`src/rtl/dvp_rgb565_capture.sv`:
```
// Single-frame DVP receiver: locks to a VSYNC active->inactive edge, pairs HREF-qualified
// bytes into RGB565 pixels with X/Y, and flags line/frame shape errors.
module dvp_rgb565_capture #(
    parameter bit VSYNC_ACTIVE_HIGH = 1'b1
) (
    input  logic        capture_clk,
    input  logic        capture_reset_n,
    input  logic        capture_enable,
    input  logic        capture_start,
    input  logic [12:0] horizontal_resolution,
    input  logic [11:0] vertical_resolution,
    input  logic        dvp_vsync,
    input  logic        dvp_href,
    input  logic [7:0]  dvp_data,
    output logic [15:0] pixel_data,
    output logic        pixel_valid,
    output logic [12:0] pixel_x,
    output logic [11:0] pixel_y,
    output logic        frame_rdy,
    output logic [2:0]  frame_error,
    output logic        capture_busy
);
    typedef enum logic [2:0] {IDLE, ARM, SYNC, CAPTURE, DONE} state_t;

    state_t      state;
    logic [12:0] hres, x;
    logic [11:0] vres, y;
    logic [7:0]  hi_byte;
    logic        phase, href_d;

    logic        vsync_act, last_line, x_in_range;
    logic [12:0] y_next, x_next;

    assign vsync_act  = (dvp_vsync == VSYNC_ACTIVE_HIGH);
    assign y_next     = {1'b0, y} + 13'd1;
    assign last_line  = (y_next >= {1'b0, vres});
    assign x_in_range = (x < hres);
    // X saturates rather than wrapping so an over-long line can never alias back into range
    assign x_next     = (x == 13'h1FFF) ? x : x + 13'd1;

    always_ff @(posedge capture_clk or negedge capture_reset_n) begin
        if (!capture_reset_n) begin
            state        <= IDLE;
            hres         <= '0;
            vres         <= '0;
            x            <= '0;
            y            <= '0;
            hi_byte      <= '0;
            phase        <= 1'b0;
            href_d       <= 1'b0;
            pixel_data   <= '0;
            pixel_valid  <= 1'b0;
            pixel_x      <= '0;
            pixel_y      <= '0;
            frame_rdy    <= 1'b0;
            frame_error  <= '0;
            capture_busy <= 1'b0;
        end else if (!capture_enable) begin
            pixel_valid <= 1'b0;
        end else begin
            pixel_valid <= 1'b0;
            if (capture_start) begin
                state        <= ARM;
                capture_busy <= 1'b1;
                x            <= '0;
                y            <= '0;
                phase        <= 1'b0;
                href_d       <= 1'b0;
                frame_error  <= '0;
                frame_rdy    <= 1'b0;
                hres         <= horizontal_resolution;
                vres         <= vertical_resolution;
            end else begin
                case (state)
                    ARM:  if (vsync_act) state <= SYNC;
                    SYNC: if (!vsync_act) begin
                        state  <= CAPTURE;
                        href_d <= 1'b0;
                    end
                    CAPTURE: begin
                        href_d <= dvp_href;
                        if (vsync_act) begin
                            // VSYNC before the last line closed: short frame
                            frame_error[2] <= 1'b1;
                            frame_rdy      <= 1'b1;
                            capture_busy   <= 1'b0;
                            state          <= DONE;
                        end else if (dvp_href) begin
                            phase <= ~phase;
                            if (!phase) begin
                                hi_byte <= dvp_data;
                            end else begin
                                x <= x_next;
                                if (x_in_range) begin
                                    pixel_valid <= 1'b1;
                                    pixel_data  <= {hi_byte, dvp_data};
                                    pixel_x     <= x;
                                    pixel_y     <= y;
                                end else begin
                                    frame_error[1] <= 1'b1;
                                end
                            end
                        end else if (href_d) begin
                            if (phase)     frame_error[0] <= 1'b1;
                            if (x != hres) frame_error[1] <= 1'b1;
                            x     <= '0;
                            phase <= 1'b0;
                            y     <= y_next[11:0];
                            if (last_line) begin
                                state        <= DONE;
                                frame_rdy    <= 1'b1;
                                capture_busy <= 1'b0;
                            end
                        end
                    end
                    default: ;
                endcase
            end
        end
    end
endmodule

```
`config.mk`:
```
export PLATFORM = ihp-sg13g2
export DESIGN_NAME = dvp_rgb565_capture
export DESIGN_NICKNAME = d
export VERILOG_FILES = /design/src/rtl/dvp_rgb565_capture.sv
export SDC_FILE = /design/constraint.sdc
export NUM_CORES = 1
export LEC_CHECK = 0
export BUFFER_PORTS_ARGS = -buffer_cell sg13g2_buf_2
export CAP_MARGIN = 20
export CORE_MARGIN = 24
export CORE_UTILIZATION = 55
export DETAILED_ROUTE_END_ITERATION = 10
export GPL_TIMING_DRIVEN = 0
export PLACE_DENSITY = 0.74
export SETUP_SLACK_MARGIN = 0.1
export SKIP_CTS_REPAIR_TIMING = 1
export SLEW_MARGIN = 20
export SYNTH_ARGS = -nofsm -noshare
export SYNTH_HDL_FRONTEND = slang
export SYNTH_SLANG_ARGS = --single-unit
```
`constraint.sdc`:
```
create_clock -name capture_clk -period 4.15 [get_ports capture_clk]
set_input_delay 1.0375 -clock capture_clk [delete_from_list [all_inputs] [get_ports capture_clk]]
set_output_delay 1.0375 -clock capture_clk [all_outputs]
set_load 0.02 [all_outputs]
```
; ---- Word level (Yosys, flattened, before mapping)
; Index checks and enable logic that the tools add are counted.
[word_totals]
output_inout_bits = 47
reg_bits = 110
[classes]
bitwise = 3
mux = 58
n_reduce_logical = 22
add_sub_neg = 2
n_eq_ne = 16
order_cmp = 2
[ops]
columns = operator, n
row1 = 13-bit 2-to-1 mux, 7
row2 = 12-bit 2-to-1 mux, 5
row3 = 1-bit 2-to-1 mux, 33
row4 = 3-bit 2-to-1 mux, 9
row5 = 7-bit AND reduction, 3
row6 = 6-bit AND reduction, 3
row7 = "3-bit inequality test, second input constant", 5
row8 = 3-bit nonzero test, 5
row9 = "12-bit by 1-bit adder with 13-bit output, second input constant", 1
row10 = "13-bit by 1-bit adder with 13-bit output, second input constant", 1
row11 = "13-bit == test, second input constant", 1
row12 = 13-bit by 12-bit greater-or-equal comparator with 1-bit output, 1
row13 = 13-bit < comparator, 1
row14 = 13-bit inequality test, 1
row15 = "4-bit inequality test, second input constant", 3
row16 = 5-bit AND reduction, 2
row17 = 3-bit case mux with 3 select lines, 1
row18 = 2-bit nonzero test, 4
row19 = "3-bit by 2-bit == test with 1-bit output, second input constant", 2
row20 = 3-bit AND reduction, 2
row21 = 2-bit 2-to-1 mux, 2
row22 = "2-bit inequality test, second input constant", 2
row23 = 4-bit AND reduction, 1
row24 = 4-bit nonzero test, 1
row25 = 5 further kinds, 7

; ---- Longest topological paths before layout
; Gate-level depths: netlist (run 1).
[logic_depth]
depth_word = 8
depth_mapped = 11
depth_no_buf = 7

; ---- Least setup slack after synthesis (run 1)
; No wires, ideal clock.
[synth_timing]
path_kind = input to register
start = input port capture_enable
end = register pixel_y[8]
path_stages = 9
t_arrival_ps = 1986
slack_ps = 2042
setup_time_ps = 122
n_path_buf = 4
cell_sequence = buf_2 -> inv_1 -> or2_1 -> nor4_1 -> buf_2 -> buf_4 -> buf_2 -> nand4_1 -> nand3b_1
[synth_via]
elab_chain_len = 1
[synth_lines]
columns = item, line_no
row1 = from (decl), 8  ; input logic capture_enable,
row2 = 7-bit AND reduction (no source line), --
row3 = to (signal assigned), 98  ; pixel_y <= y;
row4 = to (decl), 18  ; output logic [11:0] pixel_y,
; No other way between the ends.
; A chain may end at the register's enable or synchronous reset.

; ---- Worst setup path after layout (run 1)
[layout_timing]
start = input port capture_start
end = register pixel_y[2]
[layout_via]
elab_chain_len = 2
[layout_lines]
columns = item, line_no
row1 = from (decl), 9  ; input logic capture_start,
row2 = 1-bit NOT (no source line), --
row3 = 7-bit AND reduction (no source line), --
; No other way between the ends.

==> results.cfg, run 1 <==
[outcome]
outcome = finished with violations
failed_checks = max-fanout violations

[setup_path]
worstPathRequired_ps = 4320
critPathKind = primary input to flip-flop
start_kind = primary input
cp_data_arrival_time_ps = 2740
r2r-start = x[4]
endpoint_kind = flip-flop
path_max_fanout = 8
crit_start = capture_start

[logic_synthesis]
synth-seq-cells = 110
synth.largest_area_cell = dfrbpq_1
muxShareOfSynthArea_pct = 5.02
synth_compound_area_share_pct = 14.7
synth_xor_area_share_pct = 0.459
synth_comb_area_leader = simple AND/OR/NAND/NOR gates
yosys_warnings = 1
yosysSeqAreaShare_pct = 42.6
synth_top_area_share_pct = 42.6
synthTopCellsByArea = dfrbpq_1 43%, o21ai_1 7.1%, a21oi_1 5.2%
synth_cells = 842
synth_cell_type_count = 29
netlist_area_um2 = 12600
syn-num-nets = 881
syn_avg_cell_area_um2 = 15.0
yosys.area_share.simple_pct = 26.9

[global_route]
overflow = 0
antenna_found_initial = 0
grt_pass1_wl_um = 46700
first_global_vias = 6905
grt_usage_pct = 10.1
grt_max_degree = 17

[place]
io_buffers = 81
placed_cells = 1008
gp_congestion = 0.535
dpl.hpwl_um = 23800

[layout]
stdcell_count = 1027
fillCellCount = 1106
antennaDiodeCount = 0
nets = 1066
drive_gt1_share_pct = 14.5
finalCoreUtilization_pct = 66.2
syn_to_final_growth_pct = 16.7

[die]
rows = 39
ios = 86
die-area_um2 = 39900
initial_utilization_pct = 56.7
die_y_um = 200
nWellTaps = 0
die_w_um = 200
core_um2 = 22300

[drt]
routed-wl-metal3_um = 12500
highest_layer = Metal5
ant_nets = 0
vias = 7139
drt_iter0_markers = 614
routedWlPerCell_um = 29.1
via_per_inst = 6.95
wl_metal4_um = 2020
metal2_length_um = 15300
drtPass1Iterations = 5
routed_wl_um = 29800
drc = 0

[power]
p_total_w = 0.00366
comb_power_share_pct = 25.5
p_sw_w = 0.000957
swShare_pct = 26.1
vdd_drop_max_mv = 3.78
internal_power_w = 0.00270
p_seq_share_pct = 50.6
leakage_nw = 563
cellPowerDensity_nw_per_um2 = 248
clkPwrFrac_pct = 23.9

[clock_network]
clkTransAtPathRegs_ps = 30
ctsHtreeMaxLevel = 4
clock_latency_ps = 300
cts_root_buffer = buf_8
cts_buffers = 17
cts.sinks = 110
cts_tree = built
cts_max_path_buffers = 2

[timing]
fmax_mhz = 389
setup_violations = 0
slew_headroom_pct = 87.9
tightestPinTransition_ps = 302
rsz0062_at_grt = no
drv_fanout = 1
min_period_ps = 2570
min_period_over_period_pct = 62.0
tns_ps = 0
skew_ps = 4.90
hold_viol = 0
slew_violations = 0

[worst_hold_path]
min_from = frame_error[2]
min_path_type = flip-flop to flip-flop

[run]
maxCapViolations = 0
critical path, stage by stage:
cell and delay [ps]:
buf_4 70, inv_1 130, nand2_1 230, nor4_1 180
buf_2 190, buf_8 100, buf_1 200, buf_8 140
buf_1 190, o21ai_1 90, a21oi_1 80, nand3b_1 100
path summary, 6_finish.rpt:
kind | endpoint | slack, ps | cells after the start
min in group asynchronous | y[9] | 1080 | 2
max reg2reg | pixel_data[14] | 2020 | 13
min | frame_error[2] | 290 | 2
min reg2reg | frame_error[2] | 290 | 2
max in group asynchronous | hi_byte[5] | 2450 | 4
max | pixel_y[2] | 1580 | 12
cell families (layout without fill, tap and decap cells):
kind of cell | after synthesis | count (layout)
and+or+nand+nor | 347 | 347
AOI/OAI and AO/OA | 196 | 196
buffers and inverters | 150 | 335
DFF | 110 | 110
muxes | 35 | 35
xor gates and xnor gates | 4 | 4
sequential cells by signal, indices dropped and copies added, names as in the netlist:
signal,count
pixel_data,16
href_d,1
frame_error,3
vres,12
pixel_x,13
frame_rdy,1
phase,1
y,12
state,3
capture_busy,1
hi_byte,8
hres,13
pixel_y,12
pixel_valid,1
x,13
cells in the final DEF, fill, tap and decap left out, types with 4 or more instances in the layout:
cell / netlist / routed
buf_1: 39 / 124
dfrbpq_1: 110 / 110
buf_2: 21 / 102
o21ai_1: 99 / 99
a21oi_1: 73 / 73
inv_1: 64 / 66
nor3_1: 60 / 60
nand3_1: 56 / 56
nand3b_1: 45 / 45
nand4_1: 44 / 44
mux2_1: 35 / 35
nand2_1: 31 / 31
nand2b_1: 25 / 25
nor2_1: 25 / 25
nor2b_1: 16 / 16
buf_16: 0 / 16
buf_4: 15 / 15
nor4_1: 15 / 15
buf_8: 11 / 12
a21o_1: 10 / 10
a22oi_1: 9 / 9
or2_1: 8 / 8
and4_1: 7 / 7
a221oi_1: 5 / 5
and2_1: 5 / 5
and3_1: 4 / 4
xor2_1: 4 / 4
through the flow:
stage | setup slack (ps) | hold slack [ps] | cell area (µm²)
2_1_floorplan | 2040 | 287 | 12600
3_3_place_gp | 1470 | 275 | 13400
3_5_place_dp | 1280 | 276 | 14000
4_1_cts | 1590 | 286 | 14800
5_1_grt | 1430 | 315 | 14800
6_report | 1580 | 287 | 14800
layout make-up:
cell class                      count  area [µm²]  share of cell area [%]
Clock inverter                      2        10.9                  0.0738
Buffer                             86         951                    6.44
Multi-Input combinational cell    582        5960                    40.4
Clock buffer                       17         749                    5.08
Sequential cell                   110        5390                    36.5
Inverter                           64         348                    2.36
Timing Repair Buffer              166        1350                    9.16
power groups by stage:
stage | sequential [W] | combinational (W) | clock (W)
floorplan | 0.00190 | 0.000562 | 0
global placement | 0.00186 | 0.000852 | 0
detailed placement | 0.00186 | 0.000922 | 0
CTS | 0.00185 | 0.000930 | 0.000890
global route | 0.00187 | 0.00102 | 0.000927
finish | 0.00185 | 0.000932 | 0.000877
synthesized netlist by cell type:
master / instances
a21o_1: 10
a21oi_1: 73
a221oi_1: 5
a22oi_1: 9
and2_1: 5
and3_1: 4
and4_1: 7
buf_1: 39
buf_2: 21
buf_4: 15
buf_8: 11
dfrbpq_1: 110
inv_1: 64
mux2_1: 35
nand2_1: 31
nand2b_1: 25
nand3_1: 56
nand3b_1: 45
nand4_1: 44
nor2_1: 25
nor2_2: 2
nor2b_1: 16
nor3_1: 60
nor4_1: 15
nor4_2: 2
o21ai_1: 99
or2_1: 8
or3_1: 2
xor2_1: 4
per-layer routing:
metal,track usage [%],up-vias
Metal5,0,-
Metal4,0.326,11
Metal3,14.8,379
Metal2,26.7,3292
Metal1,-,3457
Note: power is estimated with default switching activity, not from simulation.
==> run 2: changes to the inputs <==
Settings changed: ABC_AREA set to 1, CORE_UTILIZATION 55 to 51, PLACE_DENSITY 0.74 to 0.75.
Clock period 4.15 ns to 2.1 ns, I/O delays scaled along.
==> results.cfg, run 2 <==
[clock_network]
ctsHtreeMaxLevel = 4
cts_root_buffer = buf_4
clock_latency_ps = 330
cts.sinks = 110
cts_max_path_buffers = 2
cts_tree = built
cts_buffers = 17
clkTransAtPathRegs_ps = 40

[logic_synthesis]
synth-main-ff-cell = dfrbpq_1
yosys_warnings = 1
synthTopCellsByCount = 131 x nand2_1, 110 x dfrbpq_1, 76 x inv_1
synth_top_area_share_pct = 57.7
synth.most_common_cell = nand2_1
yosysSeqAreaShare_pct = 57.7
synth_cells = 580
synthTopCellsByArea = dfrbpq_1 58%, nand2_1 10%, o21ai_1 7.2%
syn-num-nets = 619
synth.largest_area_cell = dfrbpq_1
netlist_area_um2 = 9350
synth_cell_type_count = 27
synth-seq-cells = 110
syn_avg_cell_area_um2 = 16.1

[layout]
fillCellCount = 951
final_common_cell = nand2_1
postLayoutCellArea_um2 = 10800
largest_register_ffs = 16
final_cell_mix = 130 x nand2_1, 109 x dfrbpq_1, 93 x buf_2
nets = 760
syn_to_final_growth_pct = 15.9
antennaDiodeCount = 0
drive_gt1_share_pct = 19.6
top_register = pixel_data

[timing]
tns_ps = 0
rsz0062_at_grt = no
min_period_ps = 1840
fmax_mhz = 544
tightestPinTransition_ps = 375
slew_headroom_pct = 85.0
drv_fanout = 1
slew_violations = 0
setup_ws_ps = 262
hold_slack_ps = 289
setup_violations = 0
skew_ps = 4.23
hold_viol = 0
min_period_over_period_pct = 87.5

[place]
place_ws_ps = 26.9
gp_congestion = 0.535
dpl-instance-area_um2 = 10400
dpl.hpwl_um = 15200
io_buffers = 84

[setup_path]
worstPathCellList = inv_2 -> nor3_2 -> nand2_1 -> nor2_2 -> nand2_1 -> nor2_2 -> nand2_2 -> nor2_2 -> nand2_1 -> nor2_1 -> nand4_1 -> nand2_2 -> nor2b_1 -> nand3_1 -> o21ai_1
r2r_slack_ps = 260
start_kind = flip-flop
critPathTopFamily = simple AND/OR/NAND/NOR gates
cp_data_arrival_time_ps = 2050
path_max_fanout = 8
endpoint_kind = flip-flop
max_stage_delay_ps = 210
cp_slowest_cell = dfrbpq_1
worstPathRequired_ps = 2310
critPathKind = flip-flop to flip-flop
crit_buf_inv = 1

[drt]
routedWlPerCell_um = 25.8
drc = 0
routed-wl-metal3_um = 8100
drt_iter0_markers = 233
ant_nets = 0
wl_metal4_um = 395
drtPass1Iterations = 4
via_per_inst = 5.93
routed_wl_um = 18600
vias = 4276
metal2_length_um = 10100

[global_route]
overflow = 0
grt_pass1_wl_um = 28700
antenna_found_initial = 0
grt_max_degree = 17
first_global_vias = 4337
grt_usage_pct = 7.48

[die]
core_um2 = 17900
die-area_um2 = 33600
ios = 86
rows = 35
die_y_um = 183
initial_utilization_pct = 52.2
nWellTaps = 0
die_w_um = 183

[power]
vdd_drop_max_mv = 7.73
cellPowerDensity_nw_per_um2 = 475
leakage_nw = 501
p_total_w = 0.00515

[run]
maxCapViolations = 0

[worst_hold_path]
min_path_type = flip-flop to flip-flop

[outcome]
outcome = finished with violations
failed_checks = max-fanout violations
-- run 2: layer usage --
layer,vias up,track usage (%),part of all wire [%]
Metal1,2239,-,-
Metal2,1952,19.2,54
Metal3,83,11.6,44
Metal4,2,0,2.1
Metal5,-,0,0.021
-- run 2: report_power, final --
| part | internal [W] | switching [W] | total [W] |
|---|---|---|---|
| Clock | 0.000578 | 0.000477 | 0.00106 |
| Combinational | 0.000297 | 0.000425 | 0.000723 |
| Sequential | 0.00324 | 0.000132 | 0.00337 |
| Total | 0.00411 | 0.00103 | 0.00515 |
-- run 2: worst reg2reg max path: cells and delay by family (launching register included) --
kind	cells	stage delay [ps]
AND/OR/NAND/NOR	13	1370
flip-flops	1	210
buffers and inverters	1	70
AO/OA/AOI/OAI	1	60
-- run 2: kinds of logic (layout without fill, tap and decap cells) --
group	count (synthesis)	after routing	share of synthesized area, %
buffers and inverters	99	240	6.81
flip-flops	110	110	57.7
multiplexers	14	14	2.72
XOR/XNOR	7	7	1.09
AO/OA/AOI/OAI	123	123	12.2
AND/OR/NAND/NOR	227	227	19.5
-- run 2: through the flow --
step / std cells / util [%]
2_1_floorplan: 580 / -
3_3_place_gp: 664 / 56.4
3_5_place_dp: 699 / 57.9
4_1_cts: 718 / 60.1
5_1_grt: 721 / 60.5
6_report: 721 / 60.5
-- run 2: cell type report --
cell class	count	area, µm²	area share, %
Clock buffer	17	392	3.62
Buffer	20	207	1.91
Sequential cell	110	5390	49.8
Multi-Input combinational cell	371	3330	30.7
Clock inverter	2	10.9	0.100
Timing Repair Buffer	122	1070	9.86
Inverter	79	437	4.04
-- run 2: path summary, 6_finish.rpt --
path                       cells past startpoint             from     endpoint
setup / recovery                              15             x[1]         x[3]
hold / removal                                 2       hi_byte[1]   hi_byte[1]
setup reg to reg                              15             x[1]         x[3]
hold reg to reg                                2       hi_byte[1]   hi_byte[1]
max in group asynchronous                      5  capture_reset_n  pixel_valid
min in group asynchronous                      3  capture_reset_n        x[12]
==> run 3: changes to the inputs <==
Settings changed: SLEW_MARGIN 20 to not set.
Clock period 2.1 ns to 1.6 ns, I/O delays scaled along.
==> results.cfg, run 3 (synthesized netlist as in run 2, its figures left out) <==
[power]
leakage_nw = 462
vdd_drop_max_mv = 24.1
cellPowerDensity_nw_per_um2 = 592

[setup_path]
path_max_fanout = 4
endpoint_kind = flip-flop
critPathKind = flip-flop to flip-flop
start_kind = flip-flop
cp_data_arrival_time_ps = 2030
worstPathRequired_ps = 1830

[drt]
vias = 4574
ant_nets = 0
via_per_inst = 5.90
routedWlPerCell_um = 26.4
routed_wl_um = 20500
drtPass1Iterations = 4
drt_iter0_markers = 240
drc = 0

[timing]
rsz0062_at_grt = yes
fmax_mhz = 554
setup_violations = 17
min_period_over_period_pct = 113
slew_headroom_pct = 87.9
drv_fanout = 1
setup_ws_ps = -204
skew_ps = 5.29
hold_viol = 0
slew_violations = 0
min_period_ps = 1800
tightestPinTransition_ps = 302
hold_slack_ps = 231

[die]
die_y_um = 183
die-area_um2 = 33600
core_um2 = 17900
initial_utilization_pct = 52.2
rows = 35
die_w_um = 183
ios = 86
nWellTaps = 0

[layout]
top_register = pixel_data
drive_gt1_share_pct = 26.6
multiInputGateArea_um2 = 3460
syn_to_final_growth_pct = 28.0
final_common_cell = dfrbpq_1
antennaDiodeCount = 0
fillCellCount = 831
nets = 801
finalCoreUtilization_pct = 66.8
largest_register_ffs = 16
final_cell_mix = 105 x dfrbpq_1, 101 x nand2_1, 89 x buf_2
regArea_um2 = 5400
stdcell_count = 775

[clock_network]
cts_root_buffer = buf_4
cts_tree = built
cts.sinks = 110
cts_max_path_buffers = 2
ctsHtreeMaxLevel = 4
cts_buffers = 17
clock_latency_ps = 350
clkTransAtPathRegs_ps = 40

[place]
dpl.hpwl_um = 14800
place_ws_ps = -484
gp_congestion = 0.513
io_buffers = 84
placed_cells = 698

[global_route]
grt_max_degree = 17
first_global_vias = 4232
overflow = 0
grt_usage_pct = 7.53
grt_pass1_wl_um = 28700
antenna_found_initial = 0

[run]
maxCapViolations = 0

[outcome]
outcome = finished with violations
failed_checks = max-fanout violations, negative setup slack

[worst_hold_path]
min_path_type = primary input to flip-flop
==> run 3: where the power goes <==
group          internal (W)  switching [W]
sequential          0.00425       0.000180
combinational      0.000470       0.000633
clock              0.000851       0.000696
==> run 3: path summary, 6_finish.rpt <==
| kind | from | to | slack, ps | cells past startpoint |
|---|---|---|---|---|
| setup / recovery | y[1] | state[0] | -200 | 14 |
| max in group asynchronous | capture_reset_n | y[5] | 470 | 5 |
| min in group asynchronous | capture_reset_n | pixel_data[9] | 420 | 2 |
| hold / removal | horizontal_resolution[4] | hres[4] | 230 | 3 |
| setup reg to reg | y[1] | state[0] | -200 | 14 |
| hold reg to reg | pixel_y[1] | pixel_y[1] | 290 | 2 |
==> run 3: layer usage <==
metal / GRT usage, % / wire length [µm]
Metal5: 0 / 0
Metal4: 0 / 640
Metal3: 11.3 / 8200
Metal2: 19.7 / 11600
==> run 3: area by class of cell <==
type,instances,area share (%)
Timing Repair Buffer,163,14.1
Clock buffer,30,4.06
Clock inverter,2,0.0910
Multi-Input combinational cell,371,28.9
Inverter,79,3.84
Buffer,20,3.87
Sequential cell,110,45.1
==> run 3: metrics by stage <==
step	cell area, µm²	TNS, ps	total power, W
finish	12000	-2090	0.00708
floorplan	9350	0	0.00506
global placement	10100	-49760	0.00535
detailed placement	10400	-20550	0.00540
CTS	10900	-18550	0.00692
global route	12000	-6660	0.00734
==> run 3: worst max-delay path, stage by stage (launching register included) <==
cell,delay (ps)
dfrbpq_2,200
buf_16,70
nand3_1,150
nor2_2,100
nand4_1,110
buf_2,120
nor2_2,100
nand4_1,220
xnor2_1,190
a21oi_2,100
nand2_2,40
nand2_2,70
nand2_2,70
nand3_1,90
nand2_2,50
